`src/rtl/multicycle_ctrl_pkg.sv`:
```
// rtl/multicycle_ctrl_pkg.sv - shared types and codes for the multicycle controller
// Holds opcodes, state encodings, datapath select codes and the strobe bundle.
package mc_ctrl_pkg;

  typedef enum logic [3:0] {
    S_FETCH    = 4'd0,
    S_DECODE   = 4'd1,
    S_MEMADR   = 4'd2,
    S_MEMRD    = 4'd3,
    S_MEMWB    = 4'd4,
    S_MEMWR    = 4'd5,
    S_RTYPE_EX = 4'd6,
    S_RTYPE_WB = 4'd7,
    S_BEQ_EX   = 4'd8,
    S_J_EX     = 4'd9,
    S_ADDI_EX  = 4'd10,
    S_ADDI_WB  = 4'd11,
    S_HALT     = 4'd15
  } state_t;

  localparam logic [5:0] OP_RTYPE = 6'b000000;
  localparam logic [5:0] OP_LW    = 6'b100011;
  localparam logic [5:0] OP_SW    = 6'b101011;
  localparam logic [5:0] OP_BEQ   = 6'b000100;
  localparam logic [5:0] OP_J     = 6'b000010;
  localparam logic [5:0] OP_ADDI  = 6'b001000;

  localparam logic [1:0] ALUOP_ADD   = 2'b00;
  localparam logic [1:0] ALUOP_SUB   = 2'b01;
  localparam logic [1:0] ALUOP_FUNCT = 2'b10;

  localparam logic [1:0] SRCB_B     = 2'b00;
  localparam logic [1:0] SRCB_4     = 2'b01;
  localparam logic [1:0] SRCB_IMM   = 2'b10;
  localparam logic [1:0] SRCB_IMMSH = 2'b11;

  localparam logic [1:0] PCSRC_ALU    = 2'b00;
  localparam logic [1:0] PCSRC_ALUOUT = 2'b01;
  localparam logic [1:0] PCSRC_JUMP   = 2'b10;

  typedef struct packed {
    logic       mem_read;
    logic       mem_write;
    logic       iord;
    logic       ir_write;
    logic       pc_en;
    logic       reg_dst;
    logic       mem_to_reg;
    logic       reg_write;
    logic       alu_src_a;
    logic [1:0] alu_src_b;
    logic [1:0] alu_op;
    logic [1:0] pc_source;
  } ctrl_t;

endpackage

```
`src/rtl/multicycle_ctrl_if.sv`:
```
// rtl/multicycle_ctrl_if.sv - controller <-> datapath signal bundle
// master = controller, slave = datapath side.
interface multicycle_ctrl_if;
  logic [5:0] Op;
  logic       Zero;
  logic       MemReady;
  logic       MemRead;
  logic       MemWrite;
  logic       IorD;
  logic       IRWrite;
  logic       PCEn;
  logic       RegDst;
  logic       MemtoReg;
  logic       RegWrite;
  logic       ALUSrcA;
  logic [1:0] ALUSrcB;
  logic [1:0] ALUOp;
  logic [1:0] PCSource;
  logic [3:0] State;
  logic       IllegalOp;
  logic       Fault;

  modport master (
    input  Op, Zero, MemReady,
    output MemRead, MemWrite, IorD, IRWrite, PCEn, RegDst, MemtoReg, RegWrite,
           ALUSrcA, ALUSrcB, ALUOp, PCSource, State, IllegalOp, Fault
  );

  modport slave (
    output Op, Zero, MemReady,
    input  MemRead, MemWrite, IorD, IRWrite, PCEn, RegDst, MemtoReg, RegWrite,
           ALUSrcA, ALUSrcB, ALUOp, PCSource, State, IllegalOp, Fault
  );
endinterface

```
`src/rtl/multicycle_ctrl_outdec.sv`:
```
// rtl/multicycle_ctrl_outdec.sv - combinational state-to-strobe decode
// Reset forces every strobe low without waiting for a clock edge.
module mc_ctrl_outdec
  import mc_ctrl_pkg::*;
(
  input  state_t i_state,
  input  logic   i_mem_ready,
  input  logic   i_zero,
  input  logic   i_rst,
  output ctrl_t  o_ctrl
);

  always_comb begin
    o_ctrl = '0;
    case (i_state)
      S_FETCH: begin
        o_ctrl.mem_read  = 1'b1;
        o_ctrl.alu_src_b = SRCB_4;
        o_ctrl.alu_op    = ALUOP_ADD;
        o_ctrl.pc_source = PCSRC_ALU;
        o_ctrl.ir_write  = i_mem_ready;
        o_ctrl.pc_en     = i_mem_ready;
      end
      S_DECODE:   o_ctrl.alu_src_b = SRCB_IMMSH;
      S_MEMADR: begin
        o_ctrl.alu_src_a = 1'b1;
        o_ctrl.alu_src_b = SRCB_IMM;
      end
      S_MEMRD: begin
        o_ctrl.mem_read = 1'b1;
        o_ctrl.iord     = 1'b1;
      end
      S_MEMWB: begin
        o_ctrl.mem_to_reg = 1'b1;
        o_ctrl.reg_write  = 1'b1;
      end
      S_MEMWR: begin
        o_ctrl.mem_write = 1'b1;
        o_ctrl.iord      = 1'b1;
      end
      S_RTYPE_EX: begin
        o_ctrl.alu_src_a = 1'b1;
        o_ctrl.alu_src_b = SRCB_B;
        o_ctrl.alu_op    = ALUOP_FUNCT;
      end
      S_RTYPE_WB: begin
        o_ctrl.reg_dst   = 1'b1;
        o_ctrl.reg_write = 1'b1;
      end
      S_BEQ_EX: begin
        o_ctrl.alu_src_a = 1'b1;
        o_ctrl.alu_op    = ALUOP_SUB;
        o_ctrl.pc_source = PCSRC_ALUOUT;
        o_ctrl.pc_en     = i_zero;
      end
      S_J_EX: begin
        o_ctrl.pc_source = PCSRC_JUMP;
        o_ctrl.pc_en     = 1'b1;
      end
      S_ADDI_EX: begin
        o_ctrl.alu_src_a = 1'b1;
        o_ctrl.alu_src_b = SRCB_IMM;
      end
      S_ADDI_WB:  o_ctrl.reg_write = 1'b1;
      default:    o_ctrl = '0;
    endcase
    if (i_rst) o_ctrl = '0;
  end

endmodule

```
`src/rtl/multicycle_ctrl.sv`:
```
// rtl/multicycle_ctrl.sv - multicycle MIPS-style control FSM with memory-wait watchdog
// Optional addi support enabled by defining MULTICYCLE_CTRL_ADDI_EN.
module multicycle_ctrl
  import mc_ctrl_pkg::*;
#(
  parameter int MEM_WAIT_MAX = 15
) (
  input  logic               Clock,
  input  logic               Reset,
  multicycle_ctrl_if.master  bus
);

  localparam int WAIT_W = (MEM_WAIT_MAX < 1) ? 1 : $clog2(MEM_WAIT_MAX + 1);
  localparam logic [WAIT_W-1:0] WAIT_LIM = WAIT_W'(MEM_WAIT_MAX);

  state_t            r_state;
  logic [WAIT_W-1:0] r_wait;
  logic              r_fault;

  state_t            w_next;
  logic [WAIT_W-1:0] w_wait_next;
  logic              w_illegal;
  logic              w_mem_state;
  ctrl_t             w_ctrl;

  always_ff @(posedge Clock or posedge Reset) begin
    if (Reset) begin
      r_state <= S_FETCH;
      r_wait  <= '0;
      r_fault <= 1'b0;
    end else begin
      r_state <= w_next;
      r_wait  <= w_wait_next;
      if (w_next == S_HALT) r_fault <= 1'b1;
    end
  end

  always_comb begin
    w_next      = r_state;
    w_illegal   = 1'b0;
    w_wait_next = '0;
    w_mem_state = (r_state == S_FETCH) || (r_state == S_MEMRD) || (r_state == S_MEMWR);
    case (r_state)
      S_FETCH:  if (bus.MemReady) w_next = S_DECODE;
      S_DECODE: begin
        case (bus.Op)
          OP_RTYPE:     w_next = S_RTYPE_EX;
          OP_LW, OP_SW: w_next = S_MEMADR;
          OP_BEQ:       w_next = S_BEQ_EX;
          OP_J:         w_next = S_J_EX;
`ifdef MULTICYCLE_CTRL_ADDI_EN
          OP_ADDI:      w_next = S_ADDI_EX;
`endif
          default: begin
            w_illegal = 1'b1;
            w_next    = S_FETCH;
          end
        endcase
      end
      S_MEMADR:   w_next = (bus.Op == OP_SW) ? S_MEMWR : S_MEMRD;
      S_MEMRD:    if (bus.MemReady) w_next = S_MEMWB;
      S_MEMWB:    w_next = S_FETCH;
      S_MEMWR:    if (bus.MemReady) w_next = S_FETCH;
      S_RTYPE_EX: w_next = S_RTYPE_WB;
      S_RTYPE_WB: w_next = S_FETCH;
      S_BEQ_EX:   w_next = S_FETCH;
      S_J_EX:     w_next = S_FETCH;
`ifdef MULTICYCLE_CTRL_ADDI_EN
      S_ADDI_EX:  w_next = S_ADDI_WB;
      S_ADDI_WB:  w_next = S_FETCH;
`endif
      S_HALT:     w_next = S_HALT;
      default:    w_next = S_FETCH;
    endcase
    // A ready on the limit cycle still completes; only a further stall trips the fault.
    if (w_mem_state && !bus.MemReady) begin
      if (r_wait == WAIT_LIM) begin
        w_next      = S_HALT;
        w_wait_next = r_wait;
      end else begin
        w_wait_next = r_wait + WAIT_W'(1);
      end
    end
  end

  mc_ctrl_outdec u_outdec (
    .i_state     (r_state),
    .i_mem_ready (bus.MemReady),
    .i_zero      (bus.Zero),
    .i_rst       (Reset),
    .o_ctrl      (w_ctrl)
  );

  assign bus.MemRead   = w_ctrl.mem_read;
  assign bus.MemWrite  = w_ctrl.mem_write;
  assign bus.IorD      = w_ctrl.iord;
  assign bus.IRWrite   = w_ctrl.ir_write;
  assign bus.PCEn      = w_ctrl.pc_en;
  assign bus.RegDst    = w_ctrl.reg_dst;
  assign bus.MemtoReg  = w_ctrl.mem_to_reg;
  assign bus.RegWrite  = w_ctrl.reg_write;
  assign bus.ALUSrcA   = w_ctrl.alu_src_a;
  assign bus.ALUSrcB   = w_ctrl.alu_src_b;
  assign bus.ALUOp     = w_ctrl.alu_op;
  assign bus.PCSource  = w_ctrl.pc_source;
  assign bus.State     = r_state;
  assign bus.IllegalOp = w_illegal & ~Reset;
  assign bus.Fault     = r_fault & ~Reset;

endmodule

```
`src/flat_wrapper.sv`:
```
// flat-port wrapper written by rule: the top's interface ports become plain ports
module multicycle_ctrl_flat import mc_ctrl_pkg::*;
#(
  parameter int MEM_WAIT_MAX = 15
)
  (Clock, Reset, bus_Op, bus_Zero, bus_MemReady, bus_MemRead, bus_MemWrite, bus_IorD, bus_IRWrite, bus_PCEn, bus_RegDst, bus_MemtoReg, bus_RegWrite, bus_ALUSrcA, bus_ALUSrcB, bus_ALUOp, bus_PCSource, bus_State, bus_IllegalOp, bus_Fault);
  multicycle_ctrl_if bus_i ();
  input  logic Clock;
  input  logic Reset;
  input wire logic [$bits(bus_i.Op)-1:0] bus_Op;
  input wire logic [$bits(bus_i.Zero)-1:0] bus_Zero;
  input wire logic [$bits(bus_i.MemReady)-1:0] bus_MemReady;
  output wire logic [$bits(bus_i.MemRead)-1:0] bus_MemRead;
  output wire logic [$bits(bus_i.MemWrite)-1:0] bus_MemWrite;
  output wire logic [$bits(bus_i.IorD)-1:0] bus_IorD;
  output wire logic [$bits(bus_i.IRWrite)-1:0] bus_IRWrite;
  output wire logic [$bits(bus_i.PCEn)-1:0] bus_PCEn;
  output wire logic [$bits(bus_i.RegDst)-1:0] bus_RegDst;
  output wire logic [$bits(bus_i.MemtoReg)-1:0] bus_MemtoReg;
  output wire logic [$bits(bus_i.RegWrite)-1:0] bus_RegWrite;
  output wire logic [$bits(bus_i.ALUSrcA)-1:0] bus_ALUSrcA;
  output wire logic [$bits(bus_i.ALUSrcB)-1:0] bus_ALUSrcB;
  output wire logic [$bits(bus_i.ALUOp)-1:0] bus_ALUOp;
  output wire logic [$bits(bus_i.PCSource)-1:0] bus_PCSource;
  output wire logic [$bits(bus_i.State)-1:0] bus_State;
  output wire logic [$bits(bus_i.IllegalOp)-1:0] bus_IllegalOp;
  output wire logic [$bits(bus_i.Fault)-1:0] bus_Fault;
  assign bus_i.Op = bus_Op;
  assign bus_i.Zero = bus_Zero;
  assign bus_i.MemReady = bus_MemReady;
  assign bus_MemRead = bus_i.MemRead;
  assign bus_MemWrite = bus_i.MemWrite;
  assign bus_IorD = bus_i.IorD;
  assign bus_IRWrite = bus_i.IRWrite;
  assign bus_PCEn = bus_i.PCEn;
  assign bus_RegDst = bus_i.RegDst;
  assign bus_MemtoReg = bus_i.MemtoReg;
  assign bus_RegWrite = bus_i.RegWrite;
  assign bus_ALUSrcA = bus_i.ALUSrcA;
  assign bus_ALUSrcB = bus_i.ALUSrcB;
  assign bus_ALUOp = bus_i.ALUOp;
  assign bus_PCSource = bus_i.PCSource;
  assign bus_State = bus_i.State;
  assign bus_IllegalOp = bus_i.IllegalOp;
  assign bus_Fault = bus_i.Fault;
  multicycle_ctrl #(.MEM_WAIT_MAX(MEM_WAIT_MAX)) u_core (.Clock(Clock), .Reset(Reset), .bus(bus_i));
endmodule
```
`config.mk`:
```
export PLATFORM = ihp-sg13g2
export DESIGN_NAME = multicycle_ctrl_flat
export DESIGN_NICKNAME = d
export VERILOG_FILES = /design/src/rtl/multicycle_ctrl_pkg.sv /design/src/rtl/multicycle_ctrl_if.sv /design/src/rtl/multicycle_ctrl_outdec.sv /design/src/rtl/multicycle_ctrl.sv /design/src/flat_wrapper.sv
export SDC_FILE = /design/constraint.sdc
export NUM_CORES = 1
export LEC_CHECK = 0
export BUFFER_PORTS_ARGS = -buffer_cell sg13g2_buf_2
export CAP_MARGIN = 20
export CELL_PAD_IN_SITES_DETAIL_PLACEMENT = 0
export CELL_PAD_IN_SITES_GLOBAL_PLACEMENT = 1
export CORE_AREA = 20 20 83 86
export DETAILED_ROUTE_END_ITERATION = 8
export DIE_AREA = 0 0 103 106
export MAX_ROUTING_LAYER = Metal4
export PLACE_DENSITY = 0.89
export SETUP_SLACK_MARGIN = 0.4
export SYNTH_ARGS = -nofsm -noshare
export SYNTH_HDL_FRONTEND = slang
export SYNTH_SLANG_ARGS = --single-unit
```
`constraint.sdc`:
```
create_clock -name Clock -period 1.7 [get_ports Clock]
set_clock_uncertainty 0.1 [all_clocks]
set_input_delay 0.51 -clock Clock [delete_from_list [all_inputs] [get_ports Clock]]
set_output_delay 0.51 -clock Clock [all_outputs]
set_load 0.02 [all_outputs]
```
* Word level (Yosys, flattened, before mapping)
Index checks and enable logic that the tools add are counted.
** Operators by class
- $add $sub $neg :: 1
- Equal/unequal tests :: 19
- Muxes and demuxes :: 25
- Bitwise logic cells :: 3
- Reduce and logical (&&, ||, !) cells :: 13
** Operator list (count)
- $eq A4 B4 Y1 const B :: 7
- $mux W4 :: 7
- $pmux W4 S7 :: 1
- $eq A4 B3 Y1 const B :: 4
- $pmux W4 S4 :: 1
- $mux W15 :: 1
- $eq A6 B6 Y1 const B :: 2
- $mux W1 :: 10
- $eq A4 B2 Y1 const B :: 2
- $pmux W2 S2 :: 2
- $reduce_or A2 Y1 :: 4
- $eq A6 B2 Y1 const B :: 1
- $eq A6 B3 Y1 const B :: 1
- $logic_not A6 Y1 :: 1
- $pmux W2 S3 :: 1
- $reduce_or A5 Y1 :: 1
- $add A4 B1 Y4 const B :: 1
- $eq A4 B1 Y1 const B :: 1
- $logic_not A4 Y1 :: 1
- $reduce_or A4 Y1 :: 1
- $mux W3 :: 1
- $pmux W1 S3 :: 1
- $reduce_or A3 Y1 :: 1
- $and A1 B1 Y1 :: 2
- other kinds (5) :: 6
** Word-level totals
- Bits in registers :: 9
- Output and inout bits :: 21
- Word-level logic and storage cells :: 64

* Depth between registers and ports, before layout
Gate-level depths: netlist of the first run.
- Depth in word-level cells :: 7
- Gate-level depth with buffers :: 5

* By module
From an unflattened synthesis of the first run, not the netlist that was laid out.
** Unflattened totals
- Cells, all modules :: 110
- Area, all modules :: 1420.7 um2
** Modules (own cells, without submodules)
- multicycle_ctrl :: times used 1, cells each 74, area an instance 1056.0 um2, seq. area each 440.9 um2
- mc_ctrl_outdec :: times used 1, cells each 36, area an instance 364.7 um2, seq. area each 0.0 um2

* Worst setup path after synthesis of the first run
Ideal clock, no wire load.
- Path type :: input to output
- Start :: in Reset
- End :: out bus_PCSource[0]
- Arrival :: 1.194 ns
- Required time :: 1.090 ns
- Setup slack :: -0.104 ns
- Stages :: 5
- Cells stage by stage :: buf_4 > nor2_1 > nand2_1 > nor3_1 > buf_1
** Between the ends
- Word-level cells in the longest chain between the ends :: 1
** RTL lines
- start: declaration :: RTL line flat_wrapper.sv:9 : input logic Reset;
- $mux W15 :: RTL line multicycle_ctrl_outdec.sv:67 : if (i_rst) o_ctrl = '0;
- end: declaration :: RTL line flat_wrapper.sv:24 : output wire logic [$bits(bus_i.PCSource)-1:0] bus_PCSource;
No other way between the ends.

* Worst setup path after layout of the first run
- Start :: in bus_Op[5]
- End :: out bus_IllegalOp
** Between the ends
- Word-level cells in the longest chain between the ends :: 5
- Elaborated cells between the ends (all ways) :: 9
- Those cells by class :: eq/ne (4); mux (2); bitwise (1); reduce/logical (2)
** RTL lines
- start: declaration :: RTL line flat_wrapper.sv:10 : input wire logic [$bits(bus_i.Op)-1:0] bus_Op;
- $eq A6 B6 Y1, or another cell as far along :: RTL line multicycle_ctrl.sv:46 : case (bus.Op)
- $reduce_or A5 Y1 (no line) *
- $mux W1 * :: RTL line multicycle_ctrl.sv:46
- $mux W1 * :: RTL line multicycle_ctrl.sv:43 : case (r_state)
- $and A1 B1 Y1 * :: RTL line multicycle_ctrl.sv:107 : assign bus.IllegalOp = w_illegal & ~Reset;
- end: declaration :: RTL line flat_wrapper.sv:26 : output wire logic [$bits(bus_i.IllegalOp)-1:0] bus_IllegalOp;
Every way passes the cells marked *; elsewhere a longest branch is shown, timed or not.

==> reports/results.txt, run 1 <==
status - finished, final reports clean
RSZ-0062 raised after global routing - true
crit path kind - in2out
slew of the pin with the lowest slew margin - 248 ps
Die Ht - 106 µm
vias in the first global route - 989
CORE AREA - 3770 µm²
aggregate global-route resource usage - 7.70%
pin count of the biggest net entering global routing - 9
Detailed Place HPWL - 3130 µm
Power Dens Cells - 270 nW/µm²
share of layout cells above drive strength 1 - 43.3%
FF+latch area - 448 µm²
area of the multi-input gates - 1010 µm²
worst-case vdd ir drop - 1710 µV
WP buf/inv - 2
CTS root buf - buf_2
Ant. Diodes - 0
I/O Buffers - 30
Final Max Slew Viols - 0
Critical Path AT - 1010 ps
initial core utilization - 38.4%
Gate power share - 39.1%
CTS Hold Bufs - 0
nature of the critical path endpoint - output port
Synth Instances - 113
DRT iter0 DRCs - 72
CTS Buf Count - 3
Sink Count - 9
Total Nets Final - 189
dpl cell area - 1810 µm²
delay-heaviest family, CP - simple AND/OR/NAND/NOR gates
fmax - 616 MHz
Place WS - 4.52 ps
Top Ports - 31
Final ANT Viol Nets - 0
max-fanout violation count - 0
clock slew at reported path FFs - 50 ps
P_sw - 190 µW
Die X - 103 µm
#FFs+latches synth - 9
CTS tree - built
post-layout min period - 1620 ps
Setup TNS - 0 ps
# Max-Cap Violations - 0
DR pass1 iterations - 4
commonest non-fill, non-tap cell in the layout - buf_1
WL final - 4390 µm
register area share after synthesis - 30.5%
Area Growth Syn to Fin - 72.2%
Max FO, Critical Path - 3
site row count - 16
fillers - 200
most frequent cells in the layout - buf_1, buf_2, buf_8
Final Cycle Share - 95.4%
die area - 10900 µm²
latest clock arrival within the worst-skew pair - 150 ps
vias per std cell - 5.70
initial antenna violation count - 0
Reg power frac - 49.0%
Synthesized Nets - 123
worst setup margin - 77.6 ps
Leak Pwr - 0.105 µW
Clk pwr share - 11.9%
Hold Crit Class - reg2reg
design area - 2490 µm²
Tap Cells - 0
GRT busiest layer - Metal2
grt Metal4 use - 0%
CP max stage cell - and3_1
library cells used by synthesis - 29
Remaining DRCs - 0
endpoints failing setup - 0
switching share of power - 28.2%
H-tree Lvls - 1
global-route wire length before repair - 6570 µm
CTS Buffer Depth - 2
largest stage delay on the critical path - 130 ps
WL/cell - 24.7 µm
crit path launch type - input port
CP required - 1090 ps
routing usage on Metal3 - 7.27%
DR vias - 1015
Post-Syn Area - 1450 µm²
internal power - 482 µW
final hold violations - 0
Max transition margin - 90.1%
Metal2 Track Usage GR - 16.0%
total global routing overflow - 0
CP Cell Sequence - buf_16, and3_1, a22oi_1, nor2_1, nor3_2, buf_2
syn_area_per_cell - 12.8 µm²
routability cong. - 0.676
synth warn - 1
-- what timing repair did --
action | CTS | global route
setup buffers | 10 | 13
endpoints found under the setup margin | 18 | 20
gates resized for setup | 31 | 19
pin swaps | 10 | 13
-- metrics by stage --
stage,std cells,power [µW],util [%],hold slack [ps]
5_1_grt,178,706,66.1,231
6_report,178,672,66.1,216
2_1_floorplan,113,454,-,175
3_5_place_dp,151,515,48.0,196
3_3_place_gp,151,508,48.0,185
4_1_cts,165,637,58.1,218
-- cells in the mapped netlist --
| cell | n | area (µm²) |
|---|---|---|
| or3_1 | 2 | 25.4 |
| buf_2 | 3 | 27.2 |
| nor3_1 | 9 | 81.6 |
| a21o_1 | 3 | 38.1 |
| and2_1 | 1 | 9.07 |
| and4_1 | 2 | 29.0 |
| nor4_1 | 3 | 32.7 |
| and3_1 | 2 | 25.4 |
| buf_4 | 1 | 14.5 |
| a21o_2 | 1 | 14.5 |
| xor2_1 | 3 | 43.5 |
| a21oi_1 | 6 | 54.4 |
| nor2_2 | 1 | 10.9 |
| buf_8 | 1 | 23.6 |
| nand2b_1 | 4 | 36.3 |
| o21ai_1 | 5 | 45.4 |
| nor4_2 | 1 | 21.8 |
| or2_1 | 5 | 45.4 |
| buf_1 | 1 | 7.26 |
| dfrbpq_1 | 9 | 441 |
| nand2b_2 | 1 | 14.5 |
| nand3b_1 | 3 | 38.1 |
| a22oi_1 | 4 | 43.4 |
| nor2_1 | 13 | 94.3 |
| nand2_1 | 9 | 65.3 |
| inv_1 | 6 | 32.7 |
| nand4_1 | 3 | 32.7 |
| nor2b_1 | 7 | 63.5 |
| nand3_1 | 4 | 36.3 |
-- path summary, 6_finish.rpt --
check / slack [ps] / from / cells after the start / end
min: 220 / u_core.r_fault / 1 / u_core.r_fault
min in group asynchronous: 690 / Reset / 5 / u_core.bus.State[1]
max reg2reg: 480 / u_core.bus.State[2] / 6 / u_core.bus.State[2]
max: 80 / bus_Op[5] / 6 / bus_IllegalOp
max in group asynchronous: 530 / Reset / 6 / u_core.r_fault
min reg2reg: 220 / u_core.r_fault / 1 / u_core.r_fault
-- sequential cells by signal (all words and copies together) (netlist names) --
register	count
u_core.bus.State	4
u_core.r_wait	4
u_core.r_fault	1
-- layout make-up --
type / instances / area share [%]
sequential: 9 / 18.0
inverter: 6 / 1.31
clock inverter: 1 / 0.218
timing repair buffer: 67 / 38.9
multi-input combinational: 92 / 40.5
clock buffer: 3 / 1.09
-- per-layer routing --
metal / part of all wire, % / wire length (µm) / vias to the layer above
Metal5: 0 / 0 / -
Metal2: 58 / 2540 / 456
Metal3: 39 / 1690 / 30
Metal1: - / - / 529
Metal4: 3.6 / 158 / 0
-- power groups by stage --
stage          clock, µW  sequential (µW)  combinational (µW)
6_report            80.1              329                 263
5_1_grt             90.9              331                 284
4_1_cts             83.6              332                 221
3_5_place_dp           0              333                 182
3_3_place_gp           0              331                 177
2_1_floorplan          0              331                 122
-- worst register-to-register path, delay by kind of cell, from the launching register on --
family | cells | stage delay [ps]
and+or+nand+nor | 2 | 170
buffers and inverters | 2 | 310
AOI/OAI and AO/OA | 2 | 290
DFF | 1 | 230
-- cell families (layout without fill, tap and decap cells) --
logic type      Yosys count  after routing  share of synthesized area (%)
simple gates             70             70                           45.7
compound gates           19             19                           13.5
xor+xnor                  3              3                           3.01
buf+inv                  12             77                           7.27
flops                     9              9                           30.5
Note: power is estimated with default switching activity, not from simulation.
==> inputs of run 2 (changes only) <==
CAP_MARGIN = default   (was 20)
CORE_AREA = default   (was 20 20 83 86)
CORE_MARGIN = 20   (was default)
CORE_UTILIZATION = 34   (was default)
DIE_AREA = default   (was 0 0 103 106)
PLACE_DENSITY = 0.86   (was 0.89)
SETUP_SLACK_MARGIN = 0.2   (was 0.4)
clock period = 1.3 ns   (was 1.7 ns; I/O delays follow)
==> run 2 against run 1 <==
The flow now finishes with violations (setup timing). Core utilization increased by 3.6 points. Sequential power increased by 30%. Hold slack improved by 5.2 ps. Power increased by 42%. Non-clock buffer count increased by 8. Die area increased by 1.5%. Global-route usage decreased by 0.16 points. Sequential cell count unchanged. Worst setup slack got worse by 160 ps. Critical path depth decreased by 2. Cell count increased by 4.5%.
==> reports/results.txt, run 2 (synthesis results as in run 1) <==
status - complete, but fails checks
failing checks - setup timing
Remaining DRCs - 0
Setup TNS - -729 ps
CTS Buf Count - 3
fmax - 724 MHz
total global routing overflow - 0
CTS Buffer Depth - 2
Place WS - -116 ps
global-route wire length before repair - 6700 µm
CP max stage cell - dfrbpq_2
Detailed Place HPWL - 3180 µm
commonest non-fill, non-tap cell in the layout - buf_2
most frequent cells in the layout - buf_2, buf_8, buf_1
post-layout min period - 1380 ps
max-fanout violation count - 0
aggregate global-route resource usage - 7.54%
Hold Crit Class - reg2reg
Area Growth Syn to Fin - 88.5%
largest stage delay on the critical path - 220 ps
non-filler cells, final - 186
DRT iter0 DRCs - 107
worst setup margin - -82.1 ps
endpoints failing setup - 15
Final Cycle Share - 106%
Core Util, Final - 69.6%
final hold violations - 0
Sink Count - 9
Top Ports - 31
delay-heaviest family, CP - buffers and inverters
routability cong. - 0.676
Max FO, Critical Path - 5
WL final - 4650 µm
RSZ-0062 raised after global routing - true
crit path launch type - flip-flop
CTS Hold Bufs - 0
clock slew at reported path FFs - 60 ps
vias per std cell - 6.02
Most common cell on crit path - buf_2
initial core utilization - 36.9%
I/O Buffers - 30
Leak Pwr - 0.105 µW
H-tree Lvls - 1
crit path kind - reg2out
initial antenna violation count - 0
Power Dens Cells - 349 nW/µm²
nature of the critical path endpoint - output port
share of layout cells above drive strength 1 - 52.2%
worst-case vdd ir drop - 6300 µV
Ant. Diodes - 0
WP buf/inv - 2
Max transition margin - 92.0%
# Max-Cap Violations - 0
Final Max Slew Viols - 0
CP Cell Sequence - buf_2, nor2b_1, nor4_2, buf_2
Die Ht - 105 µm
CTS tree - built
CP required - 810 ps
placed insts - 166
R2R setup slack - 170 ps
CTS root buf - buf_2
site row count - 16
Die X - 105 µm
latest clock arrival within the worst-skew pair - 160 ps
fillers - 192
vias in the first global route - 1047
DR vias - 1119
Final ANT Viol Nets - 0
CORE AREA - 3920 µm²
Critical Path AT - 890 ps
WL/cell - 25.0 µm
Total Nets Final - 197
pin count of the biggest net entering global routing - 9
Tap Cells - 0
die area - 11100 µm²
DR pass1 iterations - 4
slew of the pin with the lowest slew margin - 201 ps
worst hold slack - 222 ps
run 2: changes by cell type in the layout (fill, tap and decap cells not counted), sizes merged:
cell,previous run,this run
buf,70,78
run 2: per-layer routing:
| layer | track usage [%] | part of all wire (%) | wire (µm) |
|---|---|---|---|
| Metal2 | 15.9 | 58 | 2710 |
| Metal3 | 6.94 | 38 | 1790 |
| Metal4 | 0 | 3.2 | 147 |
| Metal5 | - | 0 | 0 |
run 2: power by group:
group	internal, µW	total (µW)	switching [µW]
Clock	48.3	115	66.2
Sequential	405	427	21.9
Combinational	223	410	188
run 2: what timing repair did:
action	in CTS	in global routing
gates cloned	0	0
pin swaps	20	20
setup endpoints to repair	28	29
setup buffers	12	4
resized for setup	42	30
run 2: worst paths after layout:
kind | start | depth (start not counted) | endpoint
hold / removal | u_core.r_fault | 1 | u_core.r_fault
min in group asynchronous | Reset | 3 | u_core.bus.State[1]
setup / recovery | u_core.bus.State[0] | 4 | bus_MemRead
max in group asynchronous | Reset | 4 | u_core.bus.State[2]
setup reg to reg | u_core.bus.State[1] | 6 | u_core.bus.State[2]
hold reg to reg | u_core.r_fault | 1 | u_core.r_fault
run 2: cell type report:
class                   instances  area (µm²)  share of cell area (%)
multi-input cells              92        1060                    38.8
flip-flops and latches          9         448                    16.4
repair buffers                 75        1150                    42.3
clock buffers                   3        27.2                   0.997
inverters                       6        34.5                    1.26
clock inverters                 1        5.44                   0.199
run 2: per-stage QoR:
stage / cell area, µm² / power [µW]
floorplan: 1580 / 600
global placement: 1940 / 681
detailed placement: 1940 / 688
CTS: 2440 / 869
global route: 2730 / 997
finish: 2730 / 952
